`src/rtl/instr_encoder.sv`:
```
// instr_encoder: packs decoded instruction fields into a 32-bit word
// (bc[31:30], ct[29], opcode[28:24], payload[23:0]), rejects illegal
// field sets and buffers legal words in a small output FIFO.
module instr_encoder #(
    parameter int unsigned FIFO_DEPTH = 4,
    parameter int unsigned ALU_OP_MAX = 8,
    parameter int unsigned CNT_W      = 16
) (
    input  logic             clk,
    input  logic             rst,
    input  logic             in_valid,
    output logic             in_ready,
    input  logic [1:0]       in_bc,
    input  logic             in_ct,
    input  logic [4:0]       in_opcode,
    input  logic [4:0]       in_rd,
    input  logic [4:0]       in_rs1,
    input  logic [4:0]       in_rs2,
    input  logic [13:0]      in_imm,
    input  logic [18:0]      in_jimm,
    input  logic [23:0]      in_sysop,
    output logic             out_valid,
    input  logic             out_ready,
    output logic [31:0]      out_instr,
    output logic             err_illegal,
    output logic [CNT_W-1:0] enc_count,
    output logic [7:0]       err_count
);

    localparam int unsigned AW      = $clog2(FIFO_DEPTH);
    localparam logic [AW:0] PTR_INC = {{AW{1'b0}}, 1'b1};
    localparam logic [4:0]  ALU_MAX = 5'(ALU_OP_MAX);

    // Build the payload from the field set selected by {bc,ct}.
    function automatic logic [23:0] pack_payload(
        input logic [2:0]  cls,
        input logic [4:0]  rd,
        input logic [4:0]  rs1,
        input logic [4:0]  rs2,
        input logic [13:0] imm,
        input logic [18:0] jimm,
        input logic [23:0] sysop
    );
        logic [23:0] p;
        case (cls)
            3'b000:          p = {rd, rs1, rs2, 9'd0};
            3'b001, 3'b010:  p = {rd, rs1, imm};
            3'b011, 3'b100:  p = {rs2, rs1, imm};
            3'b101:          p = {rd, jimm};
            3'b110:          p = sysop;
            default:         p = 24'd0;
        endcase
        return p;
    endfunction

    logic [AW:0]      wr_ptr_q, wr_ptr_d;
    logic [AW:0]      rd_ptr_q, rd_ptr_d;
    logic [31:0]      mem_q [FIFO_DEPTH];
    logic             err_illegal_q;
    logic [CNT_W-1:0] enc_count_q;
    logic [7:0]       err_count_q;

    logic             full_s;
    logic             empty_s;
    logic             illegal_s;
    logic             accept_s;
    logic             push_s;
    logic             pop_s;
    logic [31:0]      word_s;

    assign full_s  = (wr_ptr_q[AW] != rd_ptr_q[AW]) &&
                     (wr_ptr_q[AW-1:0] == rd_ptr_q[AW-1:0]);
    assign empty_s = (wr_ptr_q == rd_ptr_q);

    assign in_ready    = !full_s;
    assign out_valid   = !empty_s;
    assign err_illegal = err_illegal_q;
    assign enc_count   = enc_count_q;
    assign err_count   = err_count_q;

    // Legality check and word assembly for the presented field set.
    always_comb begin
        illegal_s = 1'b0;
        if ((in_bc == 2'b00) && (in_opcode > ALU_MAX)) begin
            illegal_s = 1'b1;
        end else if ({in_bc, in_ct} == 3'b111) begin
            illegal_s = 1'b1;
        end else begin
            illegal_s = 1'b0;
        end
        word_s = {in_bc, in_ct, in_opcode,
                  pack_payload({in_bc, in_ct}, in_rd, in_rs1, in_rs2,
                               in_imm, in_jimm, in_sysop)};
    end

    assign accept_s = in_valid && !full_s;
    assign push_s   = accept_s && !illegal_s;
    assign pop_s    = !empty_s && out_ready;

    // Next pointer values; each advances independently so push+pop keeps occupancy.
    always_comb begin
        wr_ptr_d = wr_ptr_q;
        rd_ptr_d = rd_ptr_q;
        if (push_s) begin
            wr_ptr_d = wr_ptr_q + PTR_INC;
        end else begin
            wr_ptr_d = wr_ptr_q;
        end
        if (pop_s) begin
            rd_ptr_d = rd_ptr_q + PTR_INC;
        end else begin
            rd_ptr_d = rd_ptr_q;
        end
    end

    // Head of the FIFO is driven from storage only; zero when nothing is buffered.
    always_comb begin
        out_instr = 32'd0;
        if (empty_s) begin
            out_instr = 32'd0;
        end else begin
            out_instr = mem_q[rd_ptr_q[AW-1:0]];
        end
    end

    // Pointer, error pulse and counter state.
    always_ff @(posedge clk or posedge rst) begin
        if (rst) begin
            wr_ptr_q      <= '0;
            rd_ptr_q      <= '0;
            err_illegal_q <= 1'b0;
            enc_count_q   <= '0;
            err_count_q   <= 8'd0;
        end else begin
            wr_ptr_q      <= wr_ptr_d;
            rd_ptr_q      <= rd_ptr_d;
            err_illegal_q <= accept_s && illegal_s;
            if (push_s) begin
                enc_count_q <= enc_count_q + CNT_W'(1);
            end
            if (accept_s && illegal_s && (err_count_q != 8'hFF)) begin
                err_count_q <= err_count_q + 8'd1;
            end
        end
    end

    // FIFO storage; cleared on reset so stale words can never resurface.
    always_ff @(posedge clk or posedge rst) begin
        if (rst) begin
            for (int i = 0; i < int'(FIFO_DEPTH); i++) begin
                mem_q[i] <= 32'd0;
            end
        end else if (push_s) begin
            mem_q[wr_ptr_q[AW-1:0]] <= word_s;
        end
    end

endmodule

```
`config.mk`:
```
export PLATFORM = ihp-sg13g2
export DESIGN_NAME = instr_encoder
export DESIGN_NICKNAME = d
export VERILOG_FILES = /design/src/rtl/instr_encoder.sv
export SDC_FILE = /design/constraint.sdc
export NUM_CORES = 1
export LEC_CHECK = 0
export BUFFER_PORTS_ARGS = -buffer_cell sg13g2_buf_2
export CORE_UTILIZATION = 58
export CTS_BUF_LIST = sg13g2_buf_8
export CTS_CLUSTER_DIAMETER = 50
export DETAILED_ROUTE_END_ITERATION = 10
export GPL_ROUTABILITY_DRIVEN = 0
export PLACE_DENSITY = 0.84
export SYNTH_ARGS = -nofsm -noshare
export SYNTH_HDL_FRONTEND = slang
export SYNTH_SLANG_ARGS = --single-unit
```
`constraint.sdc`:
```
create_clock -name clk -period 4.58 [get_ports clk]
set_input_delay 0.916 -clock clk [delete_from_list [all_inputs] [get_ports clk]]
set_output_delay 0.916 -clock clk [all_outputs]
set_load 0.02 [all_outputs]
```
`ihp-sg13g2_excerpts/config.mk`:
```
# Some lines of ihp-sg13g2/config.mk
# A value set with ?= is a default, which the design's own settings replace.
export DONT_USE_CELLS += \
sg13g2_lgcp_1 \
sg13g2_sighold \
sg13g2_slgcp_1 \
sg13g2_dfrbp_2
export IO_PLACER_V ?= Metal2
export IO_PLACER_H ?= Metal3
export CORE_MARGIN ?= 17.5
export PLACE_DENSITY ?= 0.65
export MIN_ROUTING_LAYER    ?= Metal2
export MAX_ROUTING_LAYER    ?= Metal5
```
`ihp-sg13g2_excerpts/tech.lef`:
```
# Some lines of ihp-sg13g2/lef/sg13g2_tech.lef
LAYER Metal2
  TYPE ROUTING ;
  DIRECTION VERTICAL ;
  PITCH 0.48 ;
  WIDTH 0.20 ;
END Metal2
LAYER Metal3
  TYPE ROUTING ;
  DIRECTION HORIZONTAL ;
  PITCH 0.42 ;
  WIDTH 0.20 ;
END Metal3
LAYER Metal4
  TYPE ROUTING ;
  DIRECTION VERTICAL ;
  PITCH 0.48 ;
  WIDTH 0.20 ;
END Metal4
LAYER Metal5
  TYPE ROUTING ;
  DIRECTION HORIZONTAL ;
  PITCH 0.42 ;
  WIDTH 0.20 ;
END Metal5
# Some lines of ihp-sg13g2/lef/sg13g2_stdcell.lef
SITE CoreSite
  CLASS CORE ;
  SIZE 0.48 BY 3.78 ;
END CoreSite
```
`ihp-sg13g2_excerpts/setRC.tcl`:
```
# Some lines of ihp-sg13g2/setRC.tcl
# Resistance in kohm and capacitance in pF, per um of wire. Final timing uses extracted values instead.
set_layer_rc -layer Metal2 -resistance 2.53519E-03 -capacitance 1.69121E-04
set_layer_rc -layer Metal3 -resistance 1.54329E-03 -capacitance 1.82832E-04
set_layer_rc -layer Metal4 -resistance 6.31424E-04 -capacitance 1.66454E-04
set_layer_rc -layer Metal5 -resistance 6.84051E-04 -capacitance 8.57431E-05
set_wire_rc -signal -resistance 2.07259E-03 -capacitance 1.73072E-04
set_wire_rc -clock -resistance 2.48603E-03 -capacitance 1.44812E-04
```
`ihp-sg13g2_excerpts/cells.lib`:
```
/* An excerpt, not the whole library; the values are those that the flow read. It holds, for a
   selection of cell families, the type with the most instances after synthesis of run 1. Some cells
   of the worst setup path after synthesis of run 1 are included. Delay tables are given for some
   arcs of that path, cut to the rows and columns near its slews and loads. Where several tables fit
   an arc's edges, the slowest sets its delay; tables that set no delay on this path are left out.
   Other cells, attributes and tables are omitted. */
/* ihp-sg13g2/lib/sg13g2_stdcell_typ_1p20V_25C.lib */
library (sg13g2_stdcell_typ_1p20V_25C) {
  delay_model : table_lookup;
  capacitive_load_unit (1,pf);
  leakage_power_unit : "1pW";
  time_unit : "1ns";
  voltage_unit : "1V";
  nom_temperature : 25;
  nom_voltage : 1.2;
  operating_conditions (sg13g2_stdcell_typ_1p20V_25C) {
    process : 1;
    temperature : 25;
    voltage : 1.2;
  }
  lu_table_template (TIMING_DELAY_7x7ds1) {
    variable_1 : input_net_transition;
    variable_2 : total_output_net_capacitance;
  }
  cell (sg13g2_a21oi_1) {
    area : 9.072;
    cell_leakage_power : 114.477;
    pin (Y) {
      direction : "output";
      function : "!((A1*A2)+B1)";
    }
    pin (A1) {
      direction : "input";
      capacitance : 0.00301392;
      rise_capacitance : 0.00298592;
      fall_capacitance : 0.00304192;
    }
    pin (A2) {
      direction : "input";
      capacitance : 0.00304949;
      rise_capacitance : 0.00309582;
      fall_capacitance : 0.00300316;
    }
    pin (B1) {
      direction : "input";
      capacitance : 0.00287829;
      rise_capacitance : 0.0029488;
      fall_capacitance : 0.00280779;
    }
  }
  cell (sg13g2_and2_1) {
    area : 9.072;
    pin (X) {
      direction : "output";
      function : "(A*B)";
      timing () {
        related_pin : "B";
        timing_sense : positive_unate;
        timing_type : combinational;
        cell_fall (TIMING_DELAY_7x7ds1) {
          index_1 ("0.0186, 0.0966");
          index_2 ("0.001, 0.0234, 0.039");
          values ( \
            "0.0614448, 0.117965, 0.153018", \
            "0.0973659, 0.155017, 0.190214" \
          );
        }
      }
    }
    pin (A) {
      direction : "input";
      capacitance : 0.00254256;
      rise_capacitance : 0.00254437;
      fall_capacitance : 0.00254074;
    }
    pin (B) {
      direction : "input";
      capacitance : 0.00253612;
      rise_capacitance : 0.0025895;
      fall_capacitance : 0.00248274;
    }
  }
  cell (sg13g2_buf_1) {
    area : 7.2576;
    pin (X) {
      direction : "output";
      function : "A";
      timing () {
        related_pin : "A";
        timing_sense : positive_unate;
        timing_type : combinational;
        cell_rise (TIMING_DELAY_7x7ds1) {
          index_1 ("0.0186, 0.0966, 0.174");
          index_2 ("0.0648, 0.108");
          values ( \
            "0.230819, 0.350969", \
            "0.26469, 0.385024", \
            "0.286279, 0.406452" \
          );
        }
      }
    }
    pin (A) {
      direction : "input";
      capacitance : 0.00226339;
      rise_capacitance : 0.00229273;
      fall_capacitance : 0.00223405;
    }
  }
  cell (sg13g2_buf_8) {
    area : 23.5872;
    pin (X) {
      direction : "output";
      function : "A";
      timing () {
        related_pin : "A";
        timing_sense : positive_unate;
        timing_type : combinational;
        cell_rise (TIMING_DELAY_7x7ds1) {
          index_1 ("0.0186, 0.0966");
          index_2 ("0.001, 0.1872, 0.312");
          values ( \
            "0.0558704, 0.128711, 0.172578", \
            "0.0936785, 0.167695, 0.211413" \
          );
        }
      }
    }
    pin (A) {
      direction : "input";
      capacitance : 0.00856578;
      rise_capacitance : 0.00870885;
      fall_capacitance : 0.00842272;
    }
  }
  cell (sg13g2_dfrbpq_1) {
    area : 48.9888;
    cell_leakage_power : 510.516;
    pin (Q) {
      direction : "output";
      function : "IQ";
      timing () {
        related_pin : "CLK";
        timing_sense : non_unate;
        timing_type : rising_edge;
        cell_rise (TIMING_DELAY_7x7ds1) {
          index_1 ("0.0186, 0.0966");
          index_2 ("0.001, 0.0234");
          values ( \
            "0.156312, 0.221556", \
            "0.193883, 0.259702" \
          );
        }
      }
    }
    pin (CLK) {
      direction : "input";
      capacitance : 0.00276968;
      rise_capacitance : 0.00296935;
      fall_capacitance : 0.00253673;
    }
    pin (D) {
      direction : "input";
      capacitance : 0.00141962;
      rise_capacitance : 0.00140953;
      fall_capacitance : 0.00142972;
    }
    pin (RESET_B) {
      direction : "input";
      capacitance : 0.00508666;
      rise_capacitance : 0.00509659;
      fall_capacitance : 0.00507838;
    }
    ff (IQ,IQN) {
      clear : "RESET_B'";
      clocked_on : "CLK";
      next_state : "D";
    }
  }
  cell (sg13g2_mux2_1) {
    area : 18.144;
    cell_leakage_power : 246.339;
    pin (X) {
      direction : "output";
      function : "(!S*A0)+(S*A1)";
    }
    pin (A0) {
      direction : "input";
      capacitance : 0.00278055;
      rise_capacitance : 0.00282301;
      fall_capacitance : 0.00273808;
    }
    pin (A1) {
      direction : "input";
      capacitance : 0.00288461;
      rise_capacitance : 0.0029269;
      fall_capacitance : 0.00284232;
    }
    pin (S) {
      direction : "input";
      capacitance : 0.00505031;
      rise_capacitance : 0.00509659;
      fall_capacitance : 0.00500403;
    }
  }
  cell (sg13g2_mux4_1) {
    area : 38.1024;
    pin (X) {
      direction : "output";
      function : "(A0*(!S0*!S1))+(A1*(S0*!S1))+(A2*(!S0*S1))+(A3*(S0*S1))";
      timing () {
        related_pin : "S0";
        timing_sense : negative_unate;
        timing_type : combinational;
        when : "(A2 * !A3 * S1)";
        cell_fall (TIMING_DELAY_7x7ds1) {
          index_1 ("0.174, 0.3294, 0.6408, 1.263");
          index_2 ("0.001, 0.0234, 0.039");
          values ( \
            "0.259685, 0.3404, 0.380296", \
            "0.296848, 0.377372, 0.417106", \
            "0.352369, 0.433161, 0.472763", \
            "0.432988, 0.514317, 0.554269" \
          );
        }
      }
    }
    pin (A0) {
      direction : "input";
      capacitance : 0.0027824;
      rise_capacitance : 0.00282588;
      fall_capacitance : 0.00273892;
    }
    pin (A1) {
      direction : "input";
      capacitance : 0.00275974;
      rise_capacitance : 0.00280055;
      fall_capacitance : 0.00271894;
    }
    pin (A2) {
      direction : "input";
      capacitance : 0.00278105;
      rise_capacitance : 0.0028228;
      fall_capacitance : 0.0027393;
    }
    pin (A3) {
      direction : "input";
      capacitance : 0.00284281;
      rise_capacitance : 0.00288339;
      fall_capacitance : 0.00280222;
    }
    pin (S0) {
      direction : "input";
      capacitance : 0.00824878;
      rise_capacitance : 0.00983066;
      fall_capacitance : 0.0066669;
    }
    pin (S1) {
      direction : "input";
      capacitance : 0.00501805;
      rise_capacitance : 0.0050733;
      fall_capacitance : 0.0049628;
    }
  }
  cell (sg13g2_nor2_1) {
    area : 7.2576;
    cell_leakage_power : 82.9235;
    pin (Y) {
      direction : "output";
      function : "!(A+B)";
    }
    pin (A) {
      direction : "input";
      capacitance : 0.00304068;
      rise_capacitance : 0.00301218;
      fall_capacitance : 0.00306918;
    }
    pin (B) {
      direction : "input";
      capacitance : 0.00291906;
      rise_capacitance : 0.00299277;
      fall_capacitance : 0.00284534;
    }
  }
}
```
# == The excerpt's cells in the synthesized netlist of run 1 ==
# synth_cell_usage
cell_type,n,area_um2
dfrbpq_1,159,7789.2
nor2_1,128,929.0
a21oi_1,106,961.6
mux2_1,52,943.5
and2_1,39,353.8
mux4_1,32,1219.3
buf_1,20,145.2
buf_8,8,188.7
other types (23),181,2109.4
all cells,725,14639.7

# == Cell delays on the worst setup path before layout of run 1 ==
# Ideal clock, no wire load.
# synth_path_start
kind,register -> output
launch_clk_at_ns,0.0000
# synth_path_arcs
cell_type,arc,edges,input_slew_ns,output_load_pF,cell_delay_ns,t_out_ns
dfrbpq_1,CLK -> Q,rise -> rise,0.0000,0.0087,0.1698,0.1698
buf_8,A -> X,rise -> rise,0.0467,0.0520,0.0896,0.2593
buf_1,A -> X,rise -> rise,0.0401,0.0983,0.3334,0.5927
mux4_1,S0 -> X,rise -> fall,0.4060,0.0025,0.3158,0.9086
and2_1,B -> X,fall -> fall,0.0450,0.0200,0.1219,1.0305
# synth_capture
arrival_ns,1.0305
required_time_ns,3.6640
path_slack_ns,2.6335

==> results of run 1 <==
layout make-up:
type	count	area, um^2
fillers	1052	7460
clock inverters	1	5.44
multi-input cells	501	6140
inverters	7	38.1
repair buffers	234	1960
flip-flops and latches	159	7790
clock buffers	49	1160
worst max path at each step:
stage	slack, ns	end
floorplan	0.75	enc_count[0]
global placement	1.97	mem_q[70]
detailed placement	1.83	mem_q[72]
CTS	1.58	out_instr[8]
global route	1.50	out_instr[8]
finish	1.63	out_instr[8]
logic make-up (layout without fill, tap and decap cells):
| group | count (synthesis) | count (layout) | share of synthesized area [%] |
|---|---|---|---|
| DFF | 159 | 159 | 53.2 |
| muxes | 84 | 84 | 14.8 |
| xor gates and xnor gates | 32 | 32 | 3.17 |
| and+or+nand+nor | 235 | 235 | 13.7 |
| AOI/OAI and AO/OA | 150 | 150 | 10.3 |
| buffers and inverters | 65 | 291 | 4.85 |
layer usage:
layer | track usage, % | vias up | part of all wire [%]
Metal1 | - | 3193 | -
Metal2 | 25.1 | 3017 | 50
Metal3 | 17.9 | 157 | 47
Metal4 | 0.0119 | 7 | 2.7
Metal5 | 0 | - | 0.19
sequential cells by signal (all words and copies together), names as in the netlist:
signal	flops
err_count	8
mem_q	128
err_illegal	1
enc_count	16
rd_ptr_q	3
wr_ptr_q	3
power by group through the flow:
stage,Clock [mW],Combinational (mW),Sequential (mW)
CTS,1.20,2.02,3.00
global route,1.26,2.18,3.05
finish,1.20,2.01,3.00
floorplan,0,1.46,2.95
detailed placement,0,2.00,3.01
global placement,0,1.97,2.99
cells in the mapped netlist (all sizes together), types with 4 or more instances:
master  count
nor3        7
nand4       6
buf        58
inv         7
nor2b       6
mux2       52
and4        4
and2       39
xor2        7
dfrbpq    159
nand2      16
nor4        7
nand2b      4
o21ai       5
a21oi     106
xnor2      25
mux4       32
a221oi     20
a22oi      19
nor2      129
nand3      14
==> results.md, run 1 <==
- The number of cells on the worst reg-to-reg path is 9.
- The finished layout holds around 950 standard cells, fillers aside.
- The kind of critical path is reg -> out.
- The number of primary I/O pins is 143.
- The total negative slack for setup checks is 0 ns.
- By area the synthesized netlist is led by sg13g2_dfrbpq_1 (53%), sg13g2_mux4_1 (8.3%), sg13g2_a21oi_1 (6.6%), sg13g2_mux2_1 (6.4%), sg13g2_nor2_1 (6.3%).
- For hold timing, the worst endpoint is enc_count[15].
- Of the total power, the clock network draws roughly 19%.
- The final clock period utilization by the worst path is 64.3%.
- Entering global routing, the biggest net connects 17 pins.
- Headroom to the max-slew limit came out at 75.2%.
- After the last flow step, the layout net total stands at approximately 1.0k.
- The worst register-to-register path ends at mem_q[72].
- The final hold violation count came to 0.
- The number of routed nets with antenna violations is 0.
- The internal portion of the total power is 4.53 mW.
- The leakage component of the power is roughly 600 nW.
- The aggregate routed wire length is between 20,000 and 30,000 um.
- For the worst setup path, the data required time is 3.66 ns.
- Cells with a size suffix above 1 make up 21.1% of the layout.
- The number of nets produced by synthesis is 809.
- The buffering stage count on the worst path with inverters included is 4.
- The data arrival time of the critical path is ~2.0 ns.
- The floorplan step set the die height to 194 um.
- The antenna diode instance count is 0.
- The dominant cell type by area after synthesis is sg13g2_dfrbpq_1.
- The total number of vias is around 6.4k.
- The area inside the core boundary is 24,500 um^2.
- For the worst-skew pair, the clock arrives at the later sink with an insertion delay of ~0.32 ns.
- The count of maximum capacitance violations is 0.
- The number of iterations in the first detailed-routing pass is 5.
- The number of setup buffers added after CTS is 0.
- In the synthesized netlist, the number of instances is approximately 730.
- For this design the ratio of total power to cell area is 363 nW/um^2.
- Counting every sink on the clock net gives 159.
- The first global-routing pass estimated ~46,000 um of wire.
- Global routing consumed, over all layers together, 10.6% of the routing resources.
- The average wire per cell in the routed design is 31.0 um.
- Traced cell by cell, the critical path runs through buf_1, buf_1, buf_1, mux4_1, and2_1, buf_2.
- The minimum setup slack after placement is between 1.5 and 2 ns.
- Setup violations remaining at the end of the flow were counted as 0.
- From left edge to right edge, the die measures 194 um.
- The design received a total of 0 well taps at floorplan.
- The Metal2 wire length is 14,700 um.
- The slowest cell on the critical path is sg13g2_buf_1.
- The worst hold path begins at enc_count[15].
- Averaged over all synthesized cells, the footprint is slightly above 20 um^2.
- In this run the deepest clock path goes through 3 buffers.
- Once routing completed, OpenROAD measured the worst setup slack at ~1.6 ns.
- The floorplan has 41 rows.
- The highest clock rate is 0.339 GHz.
- Registers are responsible for 48.4% of the overall power.
- The worst setup path is launched from a register.
- The total number of H-tree levels is 5.
- Net switching is between 20% and 30% of the power.
- The min-delay analysis places its worst path in the category reg -> reg.
- The number of antenna violations at the first check in global routing is 0.
- The number of distinct library cells after synthesis is 31.
- Gates resized during post-CTS repair numbered 0.
- Dividing the detail-routed via count by the number of cells gives 6.70.
- The tightest hold path in the finished design has a slack of approximately 0.28 ns.
- On the final layout, the worst clock skew is 0.0170 ns.
- The area of all placed cells without fillers is between 15,000 and 20,000 um^2.
- At the pin with the least slew margin, the transition time is between 0.6 and 0.7 ns.
- The post-layout minimum cycle time is a little under 3 ns.
- The number of pins exceeding their max-slew limit in the final report was 0.
- Summed over its instances, the top area cell type makes up 53.2% of the synthesized netlist area.
- TritonCTS built the clock tree.
- The number of global-route vias before repair was 6,664.
- Summed over all nets, the half-perimeter wirelength after detailed placement is 22,400 um.
- Clock-pin slew was measured on the worst setup and hold paths at 0.02 ns.
- The critical path runs through a total of 6 cells.
- STA classifies the critical path endpoint as an output pin.
- The cell at the root of the clock tree is sg13g2_buf_8.
- The first routing iteration left 354 violations.
- After detailed routing, the Metal3 layer carries 13,900 um of wire.
- Input and output buffers added on the ports amount to 142.
- Across all register-to-register paths, the minimum setup slack is 2.58 ns.
- The warning count from the yosys run is 1.
- The number of stages on the worst hold path is 1.
- The startpoint identified for the worst register-to-register timing path is wr_ptr_q[0].
- The placed instance count is 901.
- The commonest register cell after synthesis is sg13g2_dfrbpq_1.
- The combinational share of power is 32.3%.
- IR analysis of the VDD net gives a maximum drop of between 3 and 4 mV.
- In the layout the commonest cells are sg13g2_dfrbpq_1 (159), sg13g2_buf_2 (142), sg13g2_nor2_1 (128), sg13g2_a21oi_1 (106), sg13g2_buf_1 (92).
- The synthesized design contains 159 register bits.
- In this run the power spent charging and discharging nets is 1.67 mW.
- The largest single stage delay on the critical path is ~0.39 ns.
- For this configuration, the core starts out at a cell density of about three fifths.
- Summing all placed instances gives a cell area of 15,900 um^2.
- Setup repair after global routing left no endpoint under its margin.
- After detailed routing, the Metal4 layer carries 810 um of wire.
- The launch point of the worst path is rd_ptr_q[1].
- From synthesis to final layout, the design area changed by 16.7%.
- In this run the cell area of the synthesized design comes to 14,600 um^2.
- After detailed routing, the number of remaining DRC violations is 0.
- For this run, the register share of the synthesized area comes to 53.2%.
- The max-fanout violation count is 1.
- The final reports fail on fanout limit.
- The commonest non-fill, non-tap cell in the layout is sg13g2_dfrbpq_1.
- The sum of overflow across all layers after global routing is 0.
- The full die area is 37,600 um^2.
- Of all nets on the critical path, the largest fanout is 8.
- Counting the buffers created by CTS gives 49.
- The most numerous cell on the critical path is sg13g2_buf_1.
- The fraction of the core area covered by cells at the end of the flow is roughly 70%.
- Overall power consumption after layout is estimated at approximately 6.2 mW.
- The hold buffer count at CTS is 0.
- The flow ran to the end, but the final reports show violations.
- The top cell family by delay on the critical path is buffers and inverters.
(Power assumes the default switching activity.)
==> run 2: changes to the inputs <==
--- a/config.mk
+++ b/config.mk
@@ -5,13 +5,14 @@
 export SDC_FILE = /design/constraint.sdc
 export NUM_CORES = 1
 export LEC_CHECK = 0
+export ABC_AREA = 1
 export BUFFER_PORTS_ARGS = -buffer_cell sg13g2_buf_2
-export CORE_UTILIZATION = 58
+export CORE_UTILIZATION = 52
 export CTS_BUF_LIST = sg13g2_buf_8
 export CTS_CLUSTER_DIAMETER = 50
 export DETAILED_ROUTE_END_ITERATION = 10
 export GPL_ROUTABILITY_DRIVEN = 0
-export PLACE_DENSITY = 0.84
+export PLACE_DENSITY = 0.79
 export SYNTH_ARGS = -nofsm -noshare
 export SYNTH_HDL_FRONTEND = slang
 export SYNTH_SLANG_ARGS = --single-unit
==> constraint.sdc (replaced) <==
create_clock -name clk -period 2.7 [get_ports clk]
set_input_delay 0.54 -clock clk [delete_from_list [all_inputs] [get_ports clk]]
set_output_delay 0.54 -clock clk [all_outputs]
set_load 0.02 [all_outputs]
==> results.md, run 2 <==
- The fraction of final layout cells with drive strength greater than 1 is between 10% and 20%.
- The sequential fraction of the synthesis area is 54.3%.
- The DRC violation total after the first TritonRoute iteration is 418.
- The final hold violation count is 0.
- Setup repair after global routing left no endpoint under its margin.
- The finished layout holds about 1.2k standard cells, fillers aside.
- In this run the worst hold path is classified as reg -> reg.
- The detailed router placed 7,026 vias in this run.
- The maximum number of pins on one net before global-route repair is 17.
- Once the clock tree was built, the setup fixing pass inserted 0 buffers.
- The first global-routing pass estimated ~46,000 um of wire.
- The number of clock buffers inserted by TritonCTS is around 50.
- The number of gates resized after CTS was 0.
- During I/O placement, the number of pins put on the boundary was 143.
- The maximum number of buffers from clock root to sink is 3.
- The share of the synthesized area in the top cell type is 54.3%.
- The final clock period utilization by the worst path is 87.6%.
- The region available for standard cell placement spans 26,900 um^2.
- The library cell used most frequently in the layout, excluding fill and tap cells, is sg13g2_nand2_1.
- The clock input transition at the sequential cells of the worst setup and hold paths is 0.03 ns.
- Dividing total power by cell area gives a power density of 583 nW/um^2.
- The kind of critical path is reg -> out.
- Each instance of the synthesized netlist takes up on average 15.3 um^2.
- The die is approximately 200 um tall.
- The biggest area contributor in the post-synthesis netlist is sg13g2_dfrbpq_1.
- The final layout net count is 1,267.
- After synthesis, the cell types taking the most area are sg13g2_dfrbpq_1 (54%), sg13g2_o21ai_1 (11%), sg13g2_nand2_1 (9.2%), sg13g2_inv_1 (5.3%), sg13g2_a221oi_1 (3.3%).
- The number of nets handed over by synthesis was slightly above 1k.
- In this run the remaining antenna-violating nets after routing total 0.
- The beginning of the worst register-to-register path is rd_ptr_q[0].
- The setup check on the worst reg-to-reg path leaves a slack of 0.96 ns.
- The data arrival time of the critical path is 1.83 ns.
- The all-layer global routing usage is 9.92%.
- The sink count of the clock tree is 159.
- The flip-flop count of the largest register, all copies and words added is 128.
- The final-report setup violation count is 0.
- Ranked by flip-flop count, first place goes to mem_q.
- The slew at the pin closest to its max-slew limit is 0.701 ns.
- The critical register-to-register path endpoint is mem_q[82].
- The antenna diode instance count is 0.
- The launch point of the worst path is rd_ptr_q[0].
- The die covers 40,400 um^2.
- The effective utilization at floorplan is 53.3%.
- The remaining max-slew budget at the tightest pin is 72.0%.
- The number of pins exceeding their max-slew limit in the final report is 0.
- The post-layout minimum cycle time is 2.37 ns.
- The aggregate routed wire length is 30,100 um.
- The placed instance count is 1,132.
- The commonest cells after synthesis are sg13g2_nand2_1 (181), sg13g2_o21ai_1 (172), sg13g2_dfrbpq_1 (159), sg13g2_inv_1 (140), sg13g2_nor2_1 (55).
- Counting distinct cell types in the post-synthesis netlist gives 27.
- OpenSTA, run right after detailed placement, puts the worst setup slack at roughly 0.35 ns.
- VDD sags by at most 9.94 mV.
- The H-tree generated during clock tree synthesis spans 5 levels.
- The count of maximum capacitance violations is 0.
- The clock insertion delay at the later pin of the skew report is 0.30 ns.
- TritonCTS built the clock tree.
- The max-fanout violation count is 1.
- The post-synthesis cell area is 14,300 um^2.
- The wire-length estimate of the detail-placed layout is approximately 24,000 um.
- The commonest register cell after synthesis is sg13g2_dfrbpq_1.
- The sum of overflow across all layers after global routing is 0.
- The number of antenna violations at the first check in global routing is 0.
- The element type at the critical path start is a register.
- By instance count, the leading cell after synthesis is sg13g2_nand2_1.
- The worst setup path is captured at an output pin.
- In this run the clock root is driven by a sg13g2_buf_8.
- The startpoint of the most critical hold path is err_count[4].
- After floorplanning, the core was divided into 43 placement rows.
- The area overhead of the layout relative to synthesis is 18.8%.
- STA puts the critical path data required time at between 2 and 2.5 ns.
- The count of buffers inserted at the top-level ports is around 140.
- Based on the critical path, the design can be clocked at up to 0.423 GHz.
- The top cell types in the final layout, fill and taps aside, are sg13g2_nand2_1 (181), sg13g2_o21ai_1 (172), sg13g2_dfrbpq_1 (159), sg13g2_buf_2 (145), sg13g2_inv_1 (140).
- The first detailed-routing pass ran for 4 iterations.
- In this run the static leakage power is 717 nW.
- In the post-route analysis, the smallest setup slack over all paths is between 0.3 and 0.4 ns.
- The warning count from the yosys run is 1.
- The cell count after synthesis came out at 936.
- The number of global-route vias before repair was 7,197.
- The final reports fail on fanout limit.
- In the routed design, unresolved DRC markers number 0.
- The die is 201 um wide.
- The run finished, with violations left.
- The cell count of the worst reg-to-reg path is 11.
- The number of tap cells added at floorplan is 0.
- Dividing the detail-routed via count by the number of cells gives 5.94.
- The final clock skew is about 0.0045 ns.
- After clock tree synthesis, the flow added hold-fix buffers numbering 0.
- In this run, synthesis produced a sequential element count of between 150 and 200.
- The total negative slack for setup checks is 0 ns.
- In this run the worst path has a maximum fanout of 8.
- The most critical setup path has its endpoint at out_instr[16].
- Dividing the detail-routed wire length by the instance count gives 25.5 um.
[run 2: metrics by stage]
| step | util (%) | hold WS, ns | power (mW) | cell area (um^2) |
|---|---|---|---|---|
| finish | 63.3 | 0.283 | 9.94 | 17000 |
| CTS | 63.3 | 0.286 | 9.97 | 17000 |
| global route | 63.3 | 0.304 | 10.4 | 17000 |
| global placement | 59.0 | 0.278 | 7.86 | 15900 |
| floorplan | - | 0.264 | 6.83 | 14300 |
| detailed placement | 59.0 | 0.279 | 7.93 | 15900 |
[run 2: kinds of logic after synthesis]
group / Yosys count / share of synthesized area (%)
compound gates: 266 / 18.3
xor+xnor: 22 / 2.23
buf+inv: 198 / 9.27
flops: 159 / 54.3
simple gates: 291 / 15.9
[run 2: worst max-delay path, stage by stage, from the launching register on]
cell	delay (ns)
sg13g2_dfrbpq_1	0.24
sg13g2_buf_1	0.16
sg13g2_xnor2_1	0.13
sg13g2_nand2_2	0.08
sg13g2_nor2b_1	0.43
sg13g2_buf_1	0.29
sg13g2_nor2_1	0.09
sg13g2_buf_2	0.11
[run 2: final cells by class]
class                   count  area, um^2
fillers                  1395        9870
multi-input cells         579        5230
clock inverters             1        5.44
clock buffers              49        1160
flip-flops and latches    159        7790
repair buffers            250        2080
inverters                 144         793
[run 2: how the worst min path moves through the flow]
stage	endpoint	slack (ns)	cells after the start
3_3_place_gp	err_count[4]	0.28	1
6_report	err_count[4]	0.28	1
3_5_place_dp	err_count[4]	0.28	1
5_1_grt	rd_ptr_q[2]	0.30	1
2_1_floorplan	wr_ptr_q[2]	0.26	1
4_1_cts	err_count[4]	0.29	1
[run 2: where the power goes]
part	internal, mW	switching (mW)
Combinational	1.10	1.88
Sequential	4.59	0.349
Clock	1.33	0.697
Total	7.01	2.92
[run 2: per-layer routing]
metal	wire length (um)	global-route usage [%]
Metal2	15400	23.7
Metal3	13800	16.4
Metal5	0	0
Metal4	935	0.299
==> run 3: changes to the inputs <==
--- a/config.mk
+++ b/config.mk
@@ -7,12 +7,12 @@
 export LEC_CHECK = 0
 export ABC_AREA = 1
 export BUFFER_PORTS_ARGS = -buffer_cell sg13g2_buf_2
-export CORE_UTILIZATION = 52
+export CORE_UTILIZATION = 51
 export CTS_BUF_LIST = sg13g2_buf_8
 export CTS_CLUSTER_DIAMETER = 50
 export DETAILED_ROUTE_END_ITERATION = 10
 export GPL_ROUTABILITY_DRIVEN = 0
-export PLACE_DENSITY = 0.79
+export PLACE_DENSITY = 0.78
 export SYNTH_ARGS = -nofsm -noshare
 export SYNTH_HDL_FRONTEND = slang
 export SYNTH_SLANG_ARGS = --single-unit
==> results.md, run 3 (synthesis results as in run 2) <==
- The detailed router finished its first iteration with between 400 and 500 violations.
- The most numerous cell type found on the critical path is sg13g2_buf_1.
- The final-report setup violation count is 0.
- The checks that failed: fanout limit.
- The later pin in the worst-skew pair is clocked with a latency of 0.31 ns.
- In this run the remaining antenna-violating nets after routing total 0.
- The wire-length estimate of the detail-placed layout is 23,500 um.
- After floorplanning, the core was sized to cover ~28,000 um^2.
- The total setup buffers inserted after CTS is 0.
- The critical path in this run is classified as reg -> out.
- Global routing used 9.89% of the available tracks across all layers.
- The effective utilization at floorplan is 51.6%.
- The library cell used most frequently in the layout, excluding fill and tap cells, is sg13g2_nand2_1.
- Summing all multi-input logic gate instances after layout gives 5230 um^2.
- The DRC violations left is 0.
- Power comes to 9.99 mW.
- In this run the count of I/O pins placed on the die edge is 143.
- The count of instances resized after the clock tree is built is 0.
- The peak supply drop is 15.9 mV.
- For this run, the number of standard cells in the final layout without fillers is 1,180.
- Entering global routing, the biggest net connects 17 pins.
- At the pin with the least slew margin, the transition time is 0.541 ns.
- The total number of vias is 7,068.
- Timing would allow up to 0.417 GHz.
- For this design, the CTS-stage hold fixing added 0 buffers.
- The final hold violation count was 0.
- In this run the clock root is driven by a sg13g2_buf_8.
- The flip-flop count of the largest register, all copies and words added is 128.
- Traced cell by cell, the critical path runs through buf_1, nor2_1, buf_1, buf_1, a221oi_1, nor2_1, buf_2.
- The critical path endpoint category is an output pin.
- The H-tree was split into 5 levels.
- Of the available clock period, the critical path in the final layout requires 88.7%.
- The number of antenna violations at the first check in global routing came to 0.
- The maximum number of buffers from clock root to sink is 3.
- Port buffering added 142 buffers.
- The initialized floorplan defines 44 standard-cell rows.
- The maximum fanout along the worst path is 8.
- Of the cells placed in the final design, the portion with a size suffix greater than 1 is a little under a fifth.
- The worst setup path is launched from a register.
- The average wire per cell in the routed design is 25.8 um.
- In the layout the commonest cells are sg13g2_nand2_1 (181), sg13g2_o21ai_1 (172), sg13g2_dfrbpq_1 (159), sg13g2_buf_2 (151), sg13g2_inv_1 (140).
- The die covers 41,100 um^2.
- The data arrival time of the critical path is roughly 1.9 ns.
- The sequential standard cell area is 7790 um^2.
- In this run the horizontal extent of the chip is 203 um.
- The delay of the slowest cell on the worst path is 0.33 ns.
- Data on the critical path is required at its endpoint by 2.16 ns.
- The final clock skew is 0.00861 ns.
- The final layout net count is 1,265.
- With fillers left out, the area of the finished cells amounts to between 15,000 and 20,000 um^2.
- The number of tap cells added at floorplan is 0.
- In this run, placement finished with an instance count of between 1k and 1.5k.
- The number of pins exceeding their max-slew limit in the final report is 0.
- The total negative slack for setup checks is 0 ns.
- The fill cell instance count of the final layout is between 1k and 1.5k.
- The run finished, with violations left.
- The sink count of the clock tree is ~160.
- The largest register by flop count is mem_q.
- The slowest cell on the critical path is sg13g2_nor2_1.
- The type of the most critical hold path is reg -> reg.
- The clock input transition at the sequential cells of the worst setup and hold paths is 0.02 ns.
- Summed over all layers, the global routing overflow is 0.
- Setup repair after global routing left no endpoint under its margin.
- In this run the cell area measured after placement is 15,900 um^2.
- The leakage component of the power is 776 nW.
- The max-fanout violation count is 1.
- TritonCTS built the clock tree.
- Wires add up to 30,500 um.
- Headroom to the max-slew limit came out at 78.4%.
- The power density relative to cell area is 585 nW/um^2.
- The post-layout minimum cycle time is 2.40 ns.
- The repair_antennas step left the layout with diodes totalling 0.
- The number of global-route vias before repair is 7,237.
- TritonCTS created 49 clock buffers.
- The count of maximum capacitance violations is 0.
- The y dimension of the die is 203 um.
- The number of iterations in the first detailed-routing pass is 4.
- The area growth from synthesis to layout is 18.9%.
- The global-route wire length before repair is 47,600 um.
- In the routed layout, each cell is associated on average with a via count of ~6.
[run 3: area by class of cell]
class	count	share of cell area, %
inverters	144	4.65
clock inverters	1	0.0319
multi-input cells	579	30.6
repair buffers	248	12.3
flip-flops and latches	159	45.7
clock buffers	49	6.77
[run 3: stage by stage]
stage	setup slack, ns	hold WS [ns]	utilization, %
final	0.304	0.281	61.4
after global routing	0.0986	0.302	61.4
after CTS	0.275	0.284	61.4
after detailed placement	0.493	0.278	57.2
after global placement	0.596	0.279	57.2
after floorplan	0.573	0.264	-
[run 3: worst max-delay path, delay by kind of cell, from the launching register on]
family	cells	cell delay, ns
AOI/OAI and AO/OA	1	0.10
DFF	1	0.23
and+or+nand+nor	2	0.41
buffers and inverters	4	0.79
[run 3: path summary, 6_finish.rpt]
kind | slack [ns] | endpoint | from | depth (start not counted)
worst min register to register | 0.28 | rd_ptr_q[2] | rd_ptr_q[2] | 1
max in group asynchronous | 1.40 | mem_q[53] | rst | 5
min in group asynchronous | 0.50 | mem_q[64] | rst | 2
worst max-delay path | 0.30 | out_instr[8] | rd_ptr_q[0] | 7
worst max register to register | 0.68 | mem_q[70] | rd_ptr_q[0] | 12
worst min-delay path | 0.28 | rd_ptr_q[2] | rd_ptr_q[2] | 1
[run 3: layer usage]
layer / wire length (um) / track usage [%] / vias up
Metal2: 15600 / 24.0 / 3232
Metal5: 12 / 0 / -
Metal3: 13800 / 16.1 / 166
Metal4: 1060 / 0.237 / 4
Metal1: - / - / 3666
[run 3: report_power, final]
group	switching (mW)	internal, mW
Sequential	0.347	4.59
Combinational	1.90	1.12
Clock	0.705	1.33
Total	2.95	7.03
